$ cat config.mk
export PLATFORM = asap7
export DESIGN_NAME = dac_serial_receiver
export DESIGN_NICKNAME = d
export VERILOG_FILES = /design/src/rtl/dac_serial_receiver.sv
export SDC_FILE = /design/constraint.sdc
export NUM_CORES = 1
export LEC_CHECK = 0
export ABC_AREA = 1
export ABC_CLOCK_PERIOD_IN_PS = 520
export BUFFER_PORTS_ARGS = -buffer_cell BUFx2_ASAP7_75t_R
export CORE_MARGIN = 0.5
export CORE_UTILIZATION = 40
export CORNER = BC
export DETAILED_ROUTE_END_ITERATION = 8
export PLACE_DENSITY = 0.66
export SLEW_MARGIN = 20
export SYNTH_ARGS = -nofsm -noshare
export SYNTH_HDL_FRONTEND = slang
export SYNTH_SLANG_ARGS = --single-unit
$ cat constraint.sdc
# times in ps, capacitances in fF
create_clock -name fpgaClock -period 520 [get_ports fpgaClock]
set_input_delay 52 -clock fpgaClock [delete_from_list [all_inputs] [get_ports fpgaClock]]
set_output_delay 52 -clock fpgaClock [all_outputs]
set_load 10 [all_outputs]
$ cat src/rtl/dac_serial_receiver.sv
// rtl/dac_serial_receiver.sv - serial DAC link receiver with frame deframing and DAC code latch
//
// Oversamples the DAC serial lines on fpgaClock, deframes MSB-first words of
// FRAME_BITS bits (control field followed by DATA_BITS data bits) and holds
// the latched DAC code.
// Optional feature: define DAC_RX_LDAC_EN to make dacValue load on the ldac
// falling edge instead of directly on frame acceptance.
//
// Ports:
//   fpgaClock      system clock (the only clock)
//   resetN         asynchronous active-low reset
//   dacSerialClock serial clock from transmitter (async)
//   syncDAC        frame select, active low (async)
//   dacDataIn      serial data (async)
//   ldac           load-DAC strobe, active low (async)
//   dacValue       DAC output register
//   dacCtrl        control field of the last accepted frame
//   frameValid     one-cycle pulse on an accepted frame
//   frameError     one-cycle pulse on a short or overrun frame
`timescale 1ns/1ps

module dac_serial_receiver #(
  parameter int FRAME_BITS  = 16,
  parameter int DATA_BITS   = 12,
  parameter int SYNC_STAGES = 2
) (
  input  logic                            fpgaClock,
  input  logic                            resetN,
  input  logic                            dacSerialClock,
  input  logic                            syncDAC,
  input  logic                            dacDataIn,
  input  logic                            ldac,
  output logic [DATA_BITS-1:0]            dacValue,
  output logic [FRAME_BITS-DATA_BITS-1:0] dacCtrl,
  output logic                            frameValid,
  output logic                            frameError
);

  localparam int CNT_W = $clog2(FRAME_BITS + 2);
  localparam logic [CNT_W-1:0] CNT_FULL = CNT_W'(FRAME_BITS);
  localparam logic [CNT_W-1:0] CNT_OVER = CNT_W'(FRAME_BITS + 1);

  typedef enum logic [1:0] {IDLE, SHIFT, DONE, ERR} state_t;

  state_t state, next_state;

  // Synchronizer chains reset to 0 so that a line held low across reset
  // (e.g. syncDAC mid-frame) never produces a spurious falling edge.
  logic [SYNC_STAGES-1:0] sclk_sr, sync_sr, data_sr;
  logic                   sclk_q, sync_q;
  logic                   sclk_s, sync_s, data_s;
  logic                   sclk_fall, sync_fall, sync_rise;

  logic [CNT_W-1:0]      cnt;
  logic [FRAME_BITS-1:0] shift_reg;
  logic [DATA_BITS-1:0]  in_reg;

  always_ff @(posedge fpgaClock or negedge resetN) begin
    if (!resetN) begin
      sclk_sr <= '0;
      sync_sr <= '0;
      data_sr <= '0;
      sclk_q  <= 1'b0;
      sync_q  <= 1'b0;
    end else begin
      sclk_sr <= {sclk_sr[SYNC_STAGES-2:0], dacSerialClock};
      sync_sr <= {sync_sr[SYNC_STAGES-2:0], syncDAC};
      data_sr <= {data_sr[SYNC_STAGES-2:0], dacDataIn};
      sclk_q  <= sclk_s;
      sync_q  <= sync_s;
    end
  end

  assign sclk_s    = sclk_sr[SYNC_STAGES-1];
  assign sync_s    = sync_sr[SYNC_STAGES-1];
  assign data_s    = data_sr[SYNC_STAGES-1];
  assign sclk_fall = sclk_q & ~sclk_s;
  assign sync_fall = sync_q & ~sync_s;
  assign sync_rise = ~sync_q & sync_s;

  always_ff @(posedge fpgaClock or negedge resetN) begin
    if (!resetN) begin
      state <= IDLE;
    end else begin
      state <= next_state;
    end
  end

  // ERR leaves once the synchronized select is high: for an abort that is
  // already true on entry, for an overrun it waits for the select to rise.
  always_comb begin
    next_state = state;
    unique case (state)
      IDLE:  if (sync_fall) next_state = SHIFT;
      SHIFT: begin
        if (sync_rise) begin
          next_state = (cnt == CNT_FULL) ? DONE : ERR;
        end else if (sclk_fall && (cnt >= CNT_FULL)) begin
          next_state = ERR;
        end
      end
      DONE:  next_state = IDLE;
      ERR:   if (sync_s) next_state = IDLE;
      default: next_state = IDLE;
    endcase
  end

  always_ff @(posedge fpgaClock or negedge resetN) begin
    if (!resetN) begin
      cnt        <= '0;
      shift_reg  <= '0;
      in_reg     <= '0;
      dacCtrl    <= '0;
      frameValid <= 1'b0;
      frameError <= 1'b0;
    end else begin
      frameValid <= 1'b0;
      frameError <= 1'b0;
      unique case (state)
        IDLE: begin
          if (sync_fall) cnt <= '0;
        end
        SHIFT: begin
          // An sclk edge coinciding with the select rising is dropped.
          if (!sync_rise && sclk_fall) begin
            if (cnt < CNT_FULL) begin
              shift_reg <= {shift_reg[FRAME_BITS-2:0], data_s};
              cnt       <= cnt + CNT_W'(1);
            end else begin
              cnt <= CNT_OVER;
            end
          end
        end
        DONE: begin
          in_reg     <= shift_reg[DATA_BITS-1:0];
          dacCtrl    <= shift_reg[FRAME_BITS-1:DATA_BITS];
          frameValid <= 1'b1;
        end
        ERR: begin
          if (sync_s) frameError <= 1'b1;
        end
        default: ;
      endcase
    end
  end

`ifdef DAC_RX_LDAC_EN
  logic [SYNC_STAGES-1:0] ldac_sr;
  logic                   ldac_q;
  logic                   ldac_s;
  logic                   ldac_fall;

  always_ff @(posedge fpgaClock or negedge resetN) begin
    if (!resetN) begin
      ldac_sr <= '0;
      ldac_q  <= 1'b0;
    end else begin
      ldac_sr <= {ldac_sr[SYNC_STAGES-2:0], ldac};
      ldac_q  <= ldac_s;
    end
  end

  assign ldac_s    = ldac_sr[SYNC_STAGES-1];
  assign ldac_fall = ldac_q & ~ldac_s;

  // A load strobe landing in DONE takes the frame being accepted, not the
  // stale input register.
  always_ff @(posedge fpgaClock or negedge resetN) begin
    if (!resetN) begin
      dacValue <= '0;
    end else if (ldac_fall) begin
      dacValue <= (state == DONE) ? shift_reg[DATA_BITS-1:0] : in_reg;
    end
  end
`else
  logic unused_ldac;
  assign unused_ldac = ldac;
  assign dacValue    = in_reg;
`endif

endmodule

# [After elaboration in Yosys (flattened, before gate mapping)]
# Index checks and enable logic that the tools add are counted.
[word_totals] word_cells=50 register_bits=49
[op_classes] n_eq_ne=8 bitwise_logic=6 n_addsub=1 n_lt_le_gt_ge=2 n_mux=13 reduce_logical=8
[op_table] cell="5-bit two-way mux" count=3
[op_table] cell="5-bit case mux with 2 select lines" count=1
[op_table] cell="3-bit AND reduction" count=3
[op_table] cell="2-bit two-way mux" count=4
[op_table] cell="2-bit case mux with 4 select lines" count=1
[op_table] cell="2-bit != test, second input constant" count=3
[op_table] cell="5-bit by 1-bit adder with 5-bit output, second input constant" count=1
[op_table] cell="5-bit equality test, second input constant" count=1
[op_table] cell="5-bit >= comparator, second input constant" count=1
[op_table] cell="5-bit less-than comparator, second input constant" count=1
[op_table] cell="2-bit equality test, second input constant" count=2
[op_table] cell="1-bit two-way mux" count=4
[op_table] cell="1-bit bitwise AND" count=3
[op_table] cell="3-bit != test, second input constant" count=1
[op_table] cell="1-bit inverter" count=3
[op_table] cell="2-bit by 1-bit equality test with 1-bit output, second input constant" count=1
[op_table] cell="1-bit logical AND" count=2
[op_table] cell="2-bit zero test" count=1
[op_table] cell="2-bit nonzero test" count=1
[op_table] cell="1-bit zero test" count=1

# [Logic depth before layout (Yosys ltp)]
# Gate-level depths: netlist (run 1).
[depth] ltp_word=6 mapped_depth=7 mapped_depth_nobuf=6

# [Least setup slack after synthesis (run 1)]
# Ideal clock, no wire load.
[synth_timing] path_type="register -> register" from="reg state[0]" to="reg shift_reg[14]" path_slack_ps=337.5 path_stages_with_launch=8 path_buffers=1 setup_ps=14.6 t_required_ps=505.4 arrival_ps=167.8 path_cell_list="DFFASRHQNx1 INVx5 NAND2x2 NOR2x2 NAND2x2 BUFx6f NAND2x1 OA21x2"
[synth_via] elab_chain_cells=2
[synth_lines] item="start, declared" line="45" text="state_t state, next_state;"
[synth_lines] item="start signal, assigned" line="85" text="state <= next_state;"
[synth_lines] item="2-bit by 1-bit equality test with 1-bit output" line="119" text="unique case (state)"
[synth_lines] item="3-bit AND reduction (no line)"
[synth_lines] item="end signal, assigned" line="127" text="shift_reg <= {shift_reg[FRAME_BITS-2:0], data_s};"
[synth_lines] item="end, declared" line="55" text="logic [FRAME_BITS-1:0] shift_reg;"
# No other way between the ends.
# A chain may end at the register's enable or synchronous reset.

# [Final worst setup path (run 1)]
[layout_timing] from="reg state[1]" to="reg shift_reg[9]"
# The elaborated chain is that of the path after synthesis.

==> results of run 1 <==
-- how the worst max path moves through the flow --
stage | from | end | slack [ps] | depth (start not counted)
3_5_place_dp | state[1] | shift_reg[10] | 303 | 4
5_1_grt | state[1] | shift_reg[8] | 288 | 4
4_1_cts | state[1] | shift_reg[10] | 297 | 4
3_3_place_gp | state[1] | shift_reg[11] | 304 | 4
6_report | state[1] | shift_reg[9] | 295 | 4
2_1_floorplan | state[0] | shift_reg[14] | 338 | 7
-- power breakdown --
| part | internal, W | leakage [nW] | switching [W] | total [W] |
|---|---|---|---|---|
| Clock | 0.0000305 | 0.571 | 0.0000472 | 0.0000777 |
| Sequential | 0.000187 | 5.46 | 0.0000443 | 0.000231 |
| Combinational | 0.0000915 | 9.93 | 0.000174 | 0.000266 |
| Total | 0.000309 | 16.0 | 0.000266 | 0.000575 |
-- final cells by class --
type                       instances  area share, %
timing repair buffer              22           4.10
clock buffer                       7           1.71
multi-input combinational        122           30.9
clock inverter                     1          0.261
tie                               49           5.48
inverter                          41           5.14
tap                               66           4.92
sequential                        49           47.5
-- synth_stat cells (2+ instances only) --
library cell             count
INVx2_ASAP7_75t_R            2
NOR2x1_ASAP7_75t_R          26
INVx1_ASAP7_75t_R           36
NAND2x2_ASAP7_75t_R          2
AOI21x1_ASAP7_75t_R          3
DFFASRHQNx1_ASAP7_75t_R     49
BUFx2_ASAP7_75t_R            4
OAI21x1_ASAP7_75t_R         21
AO21x1_ASAP7_75t_R          25
NAND2x1_ASAP7_75t_R         24
AND2x2_ASAP7_75t_R           3
NAND3x1_ASAP7_75t_R          2
BUFx6f_ASAP7_75t_R           2
NOR2x2_ASAP7_75t_R           4
OA21x2_ASAP7_75t_R           7
-- worst max-delay path: stages (launching register included) --
cell                     delay (ps)
DFFASRHQNx1_ASAP7_75t_R          75
NAND2x2_ASAP7_75t_R              30
NOR2x2_ASAP7_75t_R               24
NAND2x2_ASAP7_75t_R              51
OA21x2_ASAP7_75t_R               28
-- routing by layer --
layer  vias to the layer above  wire length [um]  track usage (%)
M7                           -                 0                0
M6                           0                 0                0
M5                           0                12             1.63
M4                          17                25             1.78
M3                          68               233             12.7
M2                        1093               189             14.4
M1                         765                 -                -
-- logic make-up (layout without fill, tap and decap cells) --
| kind of cell | count (synthesis) | count (layout) | share of synthesized area (%) |
|---|---|---|---|
| compound gates | 58 | 58 | 17.8 |
| other cells | 1 | 49 | 0.130 |
| flops | 49 | 49 | 55.2 |
| simple gates | 64 | 64 | 18.1 |
| buf+inv | 49 | 71 | 8.75 |
-- stage by stage --
step | total power [W] | area [um2] | hold slack (ps) | worst slack [ps]
floorplan | 0.000471 | 35.8 | 30.8 | 338
global placement | 0.000500 | 38.3 | 30.9 | 304
detailed placement | 0.000502 | 38.3 | 31.2 | 303
CTS | 0.000578 | 39.1 | 4.29 | 297
global route | 0.000595 | 39.1 | 1.73 | 288
finish | 0.000575 | 39.1 | 4.15 | 295
==> flow_metrics.tcl, run 1 <==
set metrics [dict create \
    unique_masters_post_synth 26 \
    cp-start-kind "flip-flop" \
    rr_worst_depth 4 \
    postCtsHoldBufs 0 \
    area.sequential_um2 18.6 \
    globalRouteTotalUtil_pct 6.23 \
    worst_pin_slew_ps 176 \
    detailedRoute.firstPassIterationCount 3 \
    multiInputGateArea_um2 12.1 \
    htree_levels 2 \
    first_pass_grt_wire_length_um 817 \
    detailedPlacementHpwl_um 317 \
    post-route-min-period_ps 225 \
    die_area_um2 103 \
    synth_top_area_cell "DFFASRHQNx1_ASAP7_75t_R" \
    final.period_utilization_pct 43.2 \
    flip_flop_and_latch_count_after_synthesis 49 \
    slew_violations 0 \
    detail_route.iter0.violations 48 \
    grt_overflow_total 0 \
    timing.max_cap.violations 0 \
    synth_top_area_share_pct 55.2 \
    final-instance-count-excl-fill 357 \
    most_area_consuming_cells_after_synthesis "DFFASRHQNx1_ASAP7_75t_R (55%), OAI21x1_ASAP7_75t_R (7.3%), NOR2x1_ASAP7_75t_R (6.8%), AO21x1_ASAP7_75t_R (6.5%), NAND2x1_ASAP7_75t_R (6.2%)" \
    crit_arrival_ps 255 \
    final_cell_mix "DFFASRHQNx1_ASAP7_75t_R (49), TIEHIx1_ASAP7_75t_R (49), INVx1_ASAP7_75t_R (36)" \
    holdCritPathClass "in -> reg" \
    finalCoreUtilization_pct 48.1 \
    antenna-diode-count 0 \
    grt_setup_unrepaired "no" \
    worst_hold_startpoint "dacDataIn" \
    route.detailed.drc 0 \
    rows 33 \
    layout-drive-gt1-share_pct 17.9 \
    outcome "finished clean" \
    cts_buffers 5 \
    cts_post_setup_buffers_inserted 0 \
    clock_tree.root_cell "BUFx2_ASAP7_75t_R" \
    timing_worst_setup_path_type "reg -> reg" \
    rr_startpoint "state[1]" \
    tritoncts "done" \
    post-place-cells 349 \
    total_leakage_power_nw 16.0 \
    cts.sink_count 49 \
    syn_avg_cell_area_um2 0.152 \
    synth_sequential_area_ratio_pct 55.2 \
    finClkSkew_ps 5.48 \
    min_delay_worst_endpoint "data_sr[0]" \
    synth_area_um2 33.7 \
    clock.fmax_mhz 4450 \
    first_global_vias 1847 \
    pin_count 24 \
    post_cts_resize_count 0 \
    vias_per_cell 5.44 \
    final_hold_viol_count 0 \
    power.ir.vdd_worst_mv 2.90 \
    clkSlewWorstSetupHoldPaths_ps 35 \
    num-nets-final 296 \
    min_path_cells 1 \
    starting_density_pct 41.4 \
    io_buffers 22 \
    timing.setup.tns_ps 0 \
    routed_wire_length_per_instance_um 1.29 \
    timing.final.setup_violations 0 \
    dieHeight_um 10.2 \
    postSynthCellCount 221 \
    yosysWarningCount 1 \
    grt_max_degree 50 \
    postSynth.topFlopCell "DFFASRHQNx1_ASAP7_75t_R" \
    timing.critical_path.required_ps 550 \
    detail-route-antenna-nets 0 \
    routed_wl_um 460 \
    area_delta_synth_final_pct 16.2 \
    critPathCaptureType "flip-flop" \
    cts_max_path_buffers 2 \
    power_density_nw_per_um2 14700 \
    asyncSetResetFlopFracSynth_pct 100 \
    r2r-end "shift_reg[9]" \
    layout.filler_cells 465 \
    design.core.area_um2 81.3 \
    timing.max_slew.rel_slack_pct 45.0 \
    gpl.final_weighted_congestion 0.544 \
    largest_register_ffs 16 \
    critical_path.max_fanout 25 \
    vias 1943 \
    die_w_um 10.2 \
    reg2reg_setup_slack_ps 295 \
    latest_clock_arrival_within_the_worst_skew_pair_ps 43 \
]
Note: power is estimated with default switching activity, not from simulation.
==> run 2, diff against run 1 <==
--- a/config.mk
+++ b/config.mk
@@ -5,14 +5,14 @@
 export SDC_FILE = /design/constraint.sdc
 export NUM_CORES = 1
 export LEC_CHECK = 0
-export ABC_AREA = 1
-export ABC_CLOCK_PERIOD_IN_PS = 520
+export ABC_AREA = 0
+export ABC_CLOCK_PERIOD_IN_PS = 220
 export BUFFER_PORTS_ARGS = -buffer_cell BUFx2_ASAP7_75t_R
 export CORE_MARGIN = 0.5
 export CORE_UTILIZATION = 40
 export CORNER = BC
 export DETAILED_ROUTE_END_ITERATION = 8
-export PLACE_DENSITY = 0.66
+export PLACE_DENSITY = 0.67
 export SLEW_MARGIN = 20
 export SYNTH_ARGS = -nofsm -noshare
 export SYNTH_HDL_FRONTEND = slang
==> constraint.sdc (replaced) <==
# times in ps, capacitances in fF
create_clock -name fpgaClock -period 220 [get_ports fpgaClock]
set_input_delay 22 -clock fpgaClock [delete_from_list [all_inputs] [get_ports fpgaClock]]
set_output_delay 22 -clock fpgaClock [all_outputs]
set_load 10 [all_outputs]
==> flow_metrics.tcl, run 2 <==
set metrics [dict create \
    route.detailed.drc 0 \
    rows 32 \
    layout.filler_cells 400 \
    timing.critical_path.required_ps 256 \
    power.ir.vdd_worst_mv 6.32 \
    pin_count 24 \
    syn_avg_cell_area_um2 0.163 \
    cts_post_setup_buffers_inserted 0 \
    clock_tree.root_cell "BUFx2_ASAP7_75t_R" \
    antenna-diode-count 0 \
    unique_masters_post_synth 32 \
    rr_startpoint "sync_q" \
    htree_levels 2 \
    post-route-min-period_ps 188 \
    cp-start-kind "flip-flop" \
    rr_worst_depth 4 \
    most_area_consuming_cells_after_synthesis "DFFASRHQNx1_ASAP7_75t_R (58%), AOI21x1_ASAP7_75t_R (6.6%), OA21x2_ASAP7_75t_R (5.4%), AND3x1_ASAP7_75t_R (4.9%), NAND2x1_ASAP7_75t_R (4.7%)" \
    detailedPlacementHpwl_um 304 \
    layout-drive-gt1-share_pct 26.5 \
    reg2reg_setup_slack_ps 32 \
    routed_wire_length_per_instance_um 1.40 \
    first_pass_grt_wire_length_um 788 \
    grt_setup_unrepaired "no" \
    synth_top_area_cell "DFFASRHQNx1_ASAP7_75t_R" \
    cts_buffers 5 \
    latest_clock_arrival_within_the_worst_skew_pair_ps 41 \
    detail-route-antenna-nets 0 \
    design.core.area_um2 76.5 \
    cts_max_path_buffers 2 \
    yosys-top-cells-count "DFFASRHQNx1_ASAP7_75t_R (49), INVx1_ASAP7_75t_R (32), AND3x1_ASAP7_75t_R (18), AOI21x1_ASAP7_75t_R (18)" \
    flip_flop_and_latch_count_after_synthesis 49 \
    routed_wl_um 469 \
    synth_area_um2 31.9 \
    first_global_vias 1791 \
    postCtsHoldBufs 6 \
    postSynth.topFlopCell "DFFASRHQNx1_ASAP7_75t_R" \
    r2r-end "shift_reg[1]" \
    post_cts_resize_count 0 \
    timing.critical_path.buf_inv 1 \
    die_area_um2 98.6 \
    crit_arrival_ps 224 \
    final.period_utilization_pct 85.5 \
    grt_max_degree 50 \
    critical_path.max_fanout 25 \
    yosysWarningCount 1 \
    worst_pin_slew_ps 157 \
    globalRouteTotalUtil_pct 6.13 \
    synth_top_area_share_pct 58.2 \
    cpLargestDelayFamily "compound AO/OA/AOI/OAI gates" \
    total_leakage_power_nw 17.5 \
    placedInstanceArea_um2 36.4 \
    asyncSetResetFlopFracSynth_pct 100 \
    cts.sink_count 49 \
    vias_per_cell 5.82 \
    timing_worst_setup_path_type "reg -> reg" \
    clock.fmax_mhz 5310 \
    timing.final.setup_violations 0 \
    final_hold_viol_count 0 \
    holdCritPathClass "in -> async" \
    timing.max_slew.rel_slack_pct 50.9 \
    tritoncts "done" \
    timing.max_cap.violations 0 \
    gpl.final_weighted_congestion 0.511 \
    synth_most_common_cell "DFFASRHQNx1_ASAP7_75t_R" \
    io_buffers 22 \
    timing.setup.tns_ps 0 \
    dieHeight_um 9.93 \
    slew_violations 0 \
    fin_ws_ps 31.8 \
    num-nets-final 279 \
    postSynthCellCount 196 \
    power_density_nw_per_um2 36300 \
    area_delta_synth_final_pct 18.0 \
    outcome "finished clean" \
    detail_route.iter0.violations 46 \
    place_worst_setup_slack_ps 39.4 \
    slowest_stage_delay_on_critical_path_ps 52 \
    finalCoreUtilization_pct 49.2 \
    grt_overflow_total 0 \
    die_w_um 9.93 \
    cells_traversed_along_the_worst_timing_path "INVx2, OA211x2, NAND2x2, AOI21x1" \
    final_cell_mix "DFFASRHQNx1_ASAP7_75t_R (49), TIEHIx1_ASAP7_75t_R (49), BUFx2_ASAP7_75t_R (36)" \
    finClkSkew_ps 4.09 \
    clkSlewWorstSetupHoldPaths_ps 30 \
    detailedRoute.firstPassIterationCount 3 \
    starting_density_pct 41.7 \
    critPathCaptureType "flip-flop" \
    largest_register_ffs 16 \
    vias 1954 \
    critical_path.slowest_cell "NAND2x2_ASAP7_75t_R" \
    synth_sequential_area_ratio_pct 58.2 \
    finalInstanceArea_um2 37.7 \
]
run 2: cells by family after synthesis:
logic type	count (synthesis)	share of synthesized area, %
other cells	1	0.137
simple gates	55	16.2
compound gates	46	16.6
flops	49	58.2
buf+inv	45	8.86
run 2: layout make-up:
cell class / instances / area (um2) / share of cell area, %
inverter: 34 / 1.53 / 4.06
tap: 64 / 1.87 / 4.95
multi-input combinational: 101 / 10.5 / 27.8
sequential: 49 / 18.6 / 49.3
timing repair buffer: 33 / 2.49 / 6.62
clock buffer: 6 / 0.598 / 1.59
tie: 49 / 2.14 / 5.69
run 2: where the power goes:
part | internal [W] | switching (W) | leakage, nW
clock network | 0.0000619 | 0.000100 | 0.446
registers | 0.000500 | 0.000105 | 6.01
logic | 0.000208 | 0.000392 | 11.0
run 2: worst max path at each step:
stage                         from            end  slack [ps]  cells after the start
final                       sync_q   shift_reg[1]          32                      4
after global routing        sync_q  shift_reg[12]          25                      4
after CTS                   sync_q  shift_reg[12]          35                      4
after detailed placement    sync_q  shift_reg[12]          39                      4
after global placement      sync_q   shift_reg[2]          41                      4
after floorplan           state[0]         cnt[1]          50                      5
run 2: worst reg2reg max path, stage delays in order (launching register included):
cell and delay, ps:
DFFASRHQNx1_ASAP7_75t_R 49, INVx2_ASAP7_75t_R 12, OA211x2_ASAP7_75t_R 49, NAND2x2_ASAP7_75t_R 57, AOI21x1_ASAP7_75t_R 16
run 2: through the flow:
step	std cells	total power (W)	hold WS [ps]
2_1_floorplan	244	0.00113	5.10
3_3_place_gp	321	0.00121	23.0
3_5_place_dp	321	0.00121	23.1
4_1_cts	333	0.00137	0.0427
5_1_grt	336	0.00141	10.0
6_report	336	0.00137	8.42
run 2: routing by layer:
metal,wire [um],track usage (%),vias up
M7,0,0,-
M6,0,0,0
M5,12,1.94,0
M4,29,1.99,15
M3,234,11.7,73
M2,193,14.6,1124
M1,-,-,742
==> run 3, diff against run 2 <==
--- a/config.mk
+++ b/config.mk
@@ -9,10 +9,10 @@
 export ABC_CLOCK_PERIOD_IN_PS = 220
 export BUFFER_PORTS_ARGS = -buffer_cell BUFx2_ASAP7_75t_R
 export CORE_MARGIN = 0.5
-export CORE_UTILIZATION = 40
+export CORE_UTILIZATION = 45
 export CORNER = BC
 export DETAILED_ROUTE_END_ITERATION = 8
-export PLACE_DENSITY = 0.67
+export PLACE_DENSITY = 0.72
 export SLEW_MARGIN = 20
 export SYNTH_ARGS = -nofsm -noshare
 export SYNTH_HDL_FRONTEND = slang
==> flow_metrics.tcl, run 3 (synthesized netlist as in run 2, its figures left out) <==
set metrics [dict create \
    finClkSkew_ps 4.83 \
    crit_arrival_ps 220 \
    latest_clock_arrival_within_the_worst_skew_pair_ps 42 \
    final.period_utilization_pct 86.7 \
    routed_wl_um 468 \
    detailedPlacementHpwl_um 302 \
    cts_max_path_buffers 2 \
    die_area_um2 88.8 \
    timing_worst_setup_path_type "reg -> reg" \
    timing.critical_path.required_ps 249 \
    clkSlewWorstSetupHoldPaths_ps 35 \
    area_delta_synth_final_pct 18.7 \
    rows 31 \
    p_comb_share_pct 43.2 \
    worst_pin_slew_ps 167 \
    io_buffers 22 \
    net-switching-power_w 0.000612 \
    timing.max_cap.violations 0 \
    timing.final.setup_violations 0 \
    routed-wl-m3_um 234 \
    outcome "finished clean" \
    place_worst_setup_slack_ps 39.4 \
    vias 1971 \
    power.ir.vdd_worst_mv 8.03 \
    power_density_nw_per_um2 36700 \
    total_leakage_power_nw 17.7 \
    critical_path.max_fanout 23 \
    post_cts_resize_count 0 \
    design.core.area_um2 70.1 \
    clock.fmax_mhz 5250 \
    first_pass_grt_wire_length_um 792 \
    timing.setup.tns_ps 0 \
    holdCritPathClass "in -> async" \
    vias_per_cell 5.85 \
    final_hold_viol_count 0 \
    detail-route-antenna-nets 0 \
    die_w_um 9.42 \
    routed_wire_length_per_instance_um 1.39 \
    critical_path.slowest_cell "DFFASRHQNx1_ASAP7_75t_R" \
    antenna-diode-count 0 \
    largest_register_ffs 16 \
    timing.max_slew.rel_slack_pct 47.9 \
    cpLargestDelayFamily "flip-flops" \
    detail_route.iter0.violations 85 \
    post-route-min-period_ps 191 \
    layout-drive-gt1-share_pct 27.3 \
    cp-start-kind "flip-flop" \
    cts_buffers 5 \
    route.detailed.drc 0 \
    slowest_stage_delay_on_critical_path_ps 66 \
    pin_count 24 \
    fin_ws_ps 29.4 \
    critPathCaptureType "flip-flop" \
    sw_share_pct 44.0 \
    tritoncts "done" \
    grt_max_degree 50 \
    grt_overflow_total 0 \
    detailedRoute.firstPassIterationCount 2 \
    timing.critical_path.buf_inv 2 \
    cts_post_setup_buffers_inserted 0 \
    num-nets-final 280 \
    dieHeight_um 9.42 \
    starting_density_pct 45.6 \
    m4RoutedLength_um 30 \
    htree_levels 2 \
    gpl.final_weighted_congestion 0.505 \
    cts.sink_count 49 \
    pwr-share-clk_pct 13.3 \
    internal_power_contribution_w 0.000779 \
    sequential_group_share_of_total_power_pct 43.5 \
    cells_traversed_along_the_worst_timing_path "INVx1, AND2x2, BUFx6f, NAND2x1, OA21x2" \
    slew_violations 0 \
    final_cell_mix "DFFASRHQNx1_ASAP7_75t_R (49), TIEHIx1_ASAP7_75t_R (49), BUFx2_ASAP7_75t_R (36)" \
    first_global_vias 1764 \
    globalRouteTotalUtil_pct 7.04 \
    clock_tree.root_cell "BUFx2_ASAP7_75t_R" \
    wire_length_on_m2_um 191 \
    grt_setup_unrepaired "no" \
]
-- run 3: cell count changes in the layout (fill, tap and decap cells not counted) --
| cell | change |
|---|---|
| INVx4_ASAP7_75t_R | +1 |
| INVx5_ASAP7_75t_R | +1 |
| BUFx3_ASAP7_75t_R | +1 |
-- run 3: area by class of cell --
class	count	area, um2
Clock buffer	6	0.598
Sequential cell	49	18.6
Tie cell	49	2.14
Fill cell	377	32.2
Inverter	34	1.53
Clock inverter	2	0.190
Tap cell	62	1.81
Multi-Input combinational cell	101	10.5
Timing Repair Buffer	34	2.58
-- run 3: path summary, 6_finish.rpt --
check | from | end | slack [ps] | cells past startpoint
setup / recovery | state[1] | dacValue[9] | 29 | 5
hold / removal | resetN | cnt[1] | 8 | 1
setup reg to reg | state[1] | dacValue[9] | 29 | 5
hold reg to reg | data_sr[0] | data_sr[1] | 29 | 1
max in group asynchronous | resetN | dacValue[3] | 179 | 1
min in group fpgaClock | dacSerialClock | sclk_sr[0] | 11 | 4
-- run 3: power by group through the flow --
stage	clock, W	sequential, W	combinational, W
3_3_place_gp	0	0.000615	0.000594
6_report	0.000185	0.000605	0.000600
2_1_floorplan	0	0.000597	0.000534
4_1_cts	0.000188	0.000606	0.000604
3_5_place_dp	0	0.000617	0.000599
5_1_grt	0.000196	0.000614	0.000624
-- run 3: what timing repair did --
action	4_1_cts	5_1_grt
endpoints found under the setup margin	0	0
hold buffers	9	0
hold endpoints to repair	3	0
-- run 3: metal layers --
metal	global-route usage (%)	part of all wire, %	vias to the layer above
M1	-	-	746
M2	16.6	41	1123
M3	13.7	50	88
M4	2.01	6.4	14
M5	2.24	2.4	0
M6	0	0	0
M7	0	0	-
-- run 3: per-stage QoR --
stage | instance area, um2 | instances | hold slack [ps] | power [W] | utilization, %
floorplan | 34.0 | 244 | 5.10 | 0.00113 | -
global placement | 36.5 | 320 | 23.0 | 0.00121 | 52.0
detailed placement | 36.5 | 320 | 23.1 | 0.00122 | 52.0
CTS | 37.9 | 337 | 9.20 | 0.00140 | 54.1
global route | 37.9 | 337 | 8.35 | 0.00143 | 54.1
finish | 37.9 | 337 | 8.12 | 0.00139 | 54.1
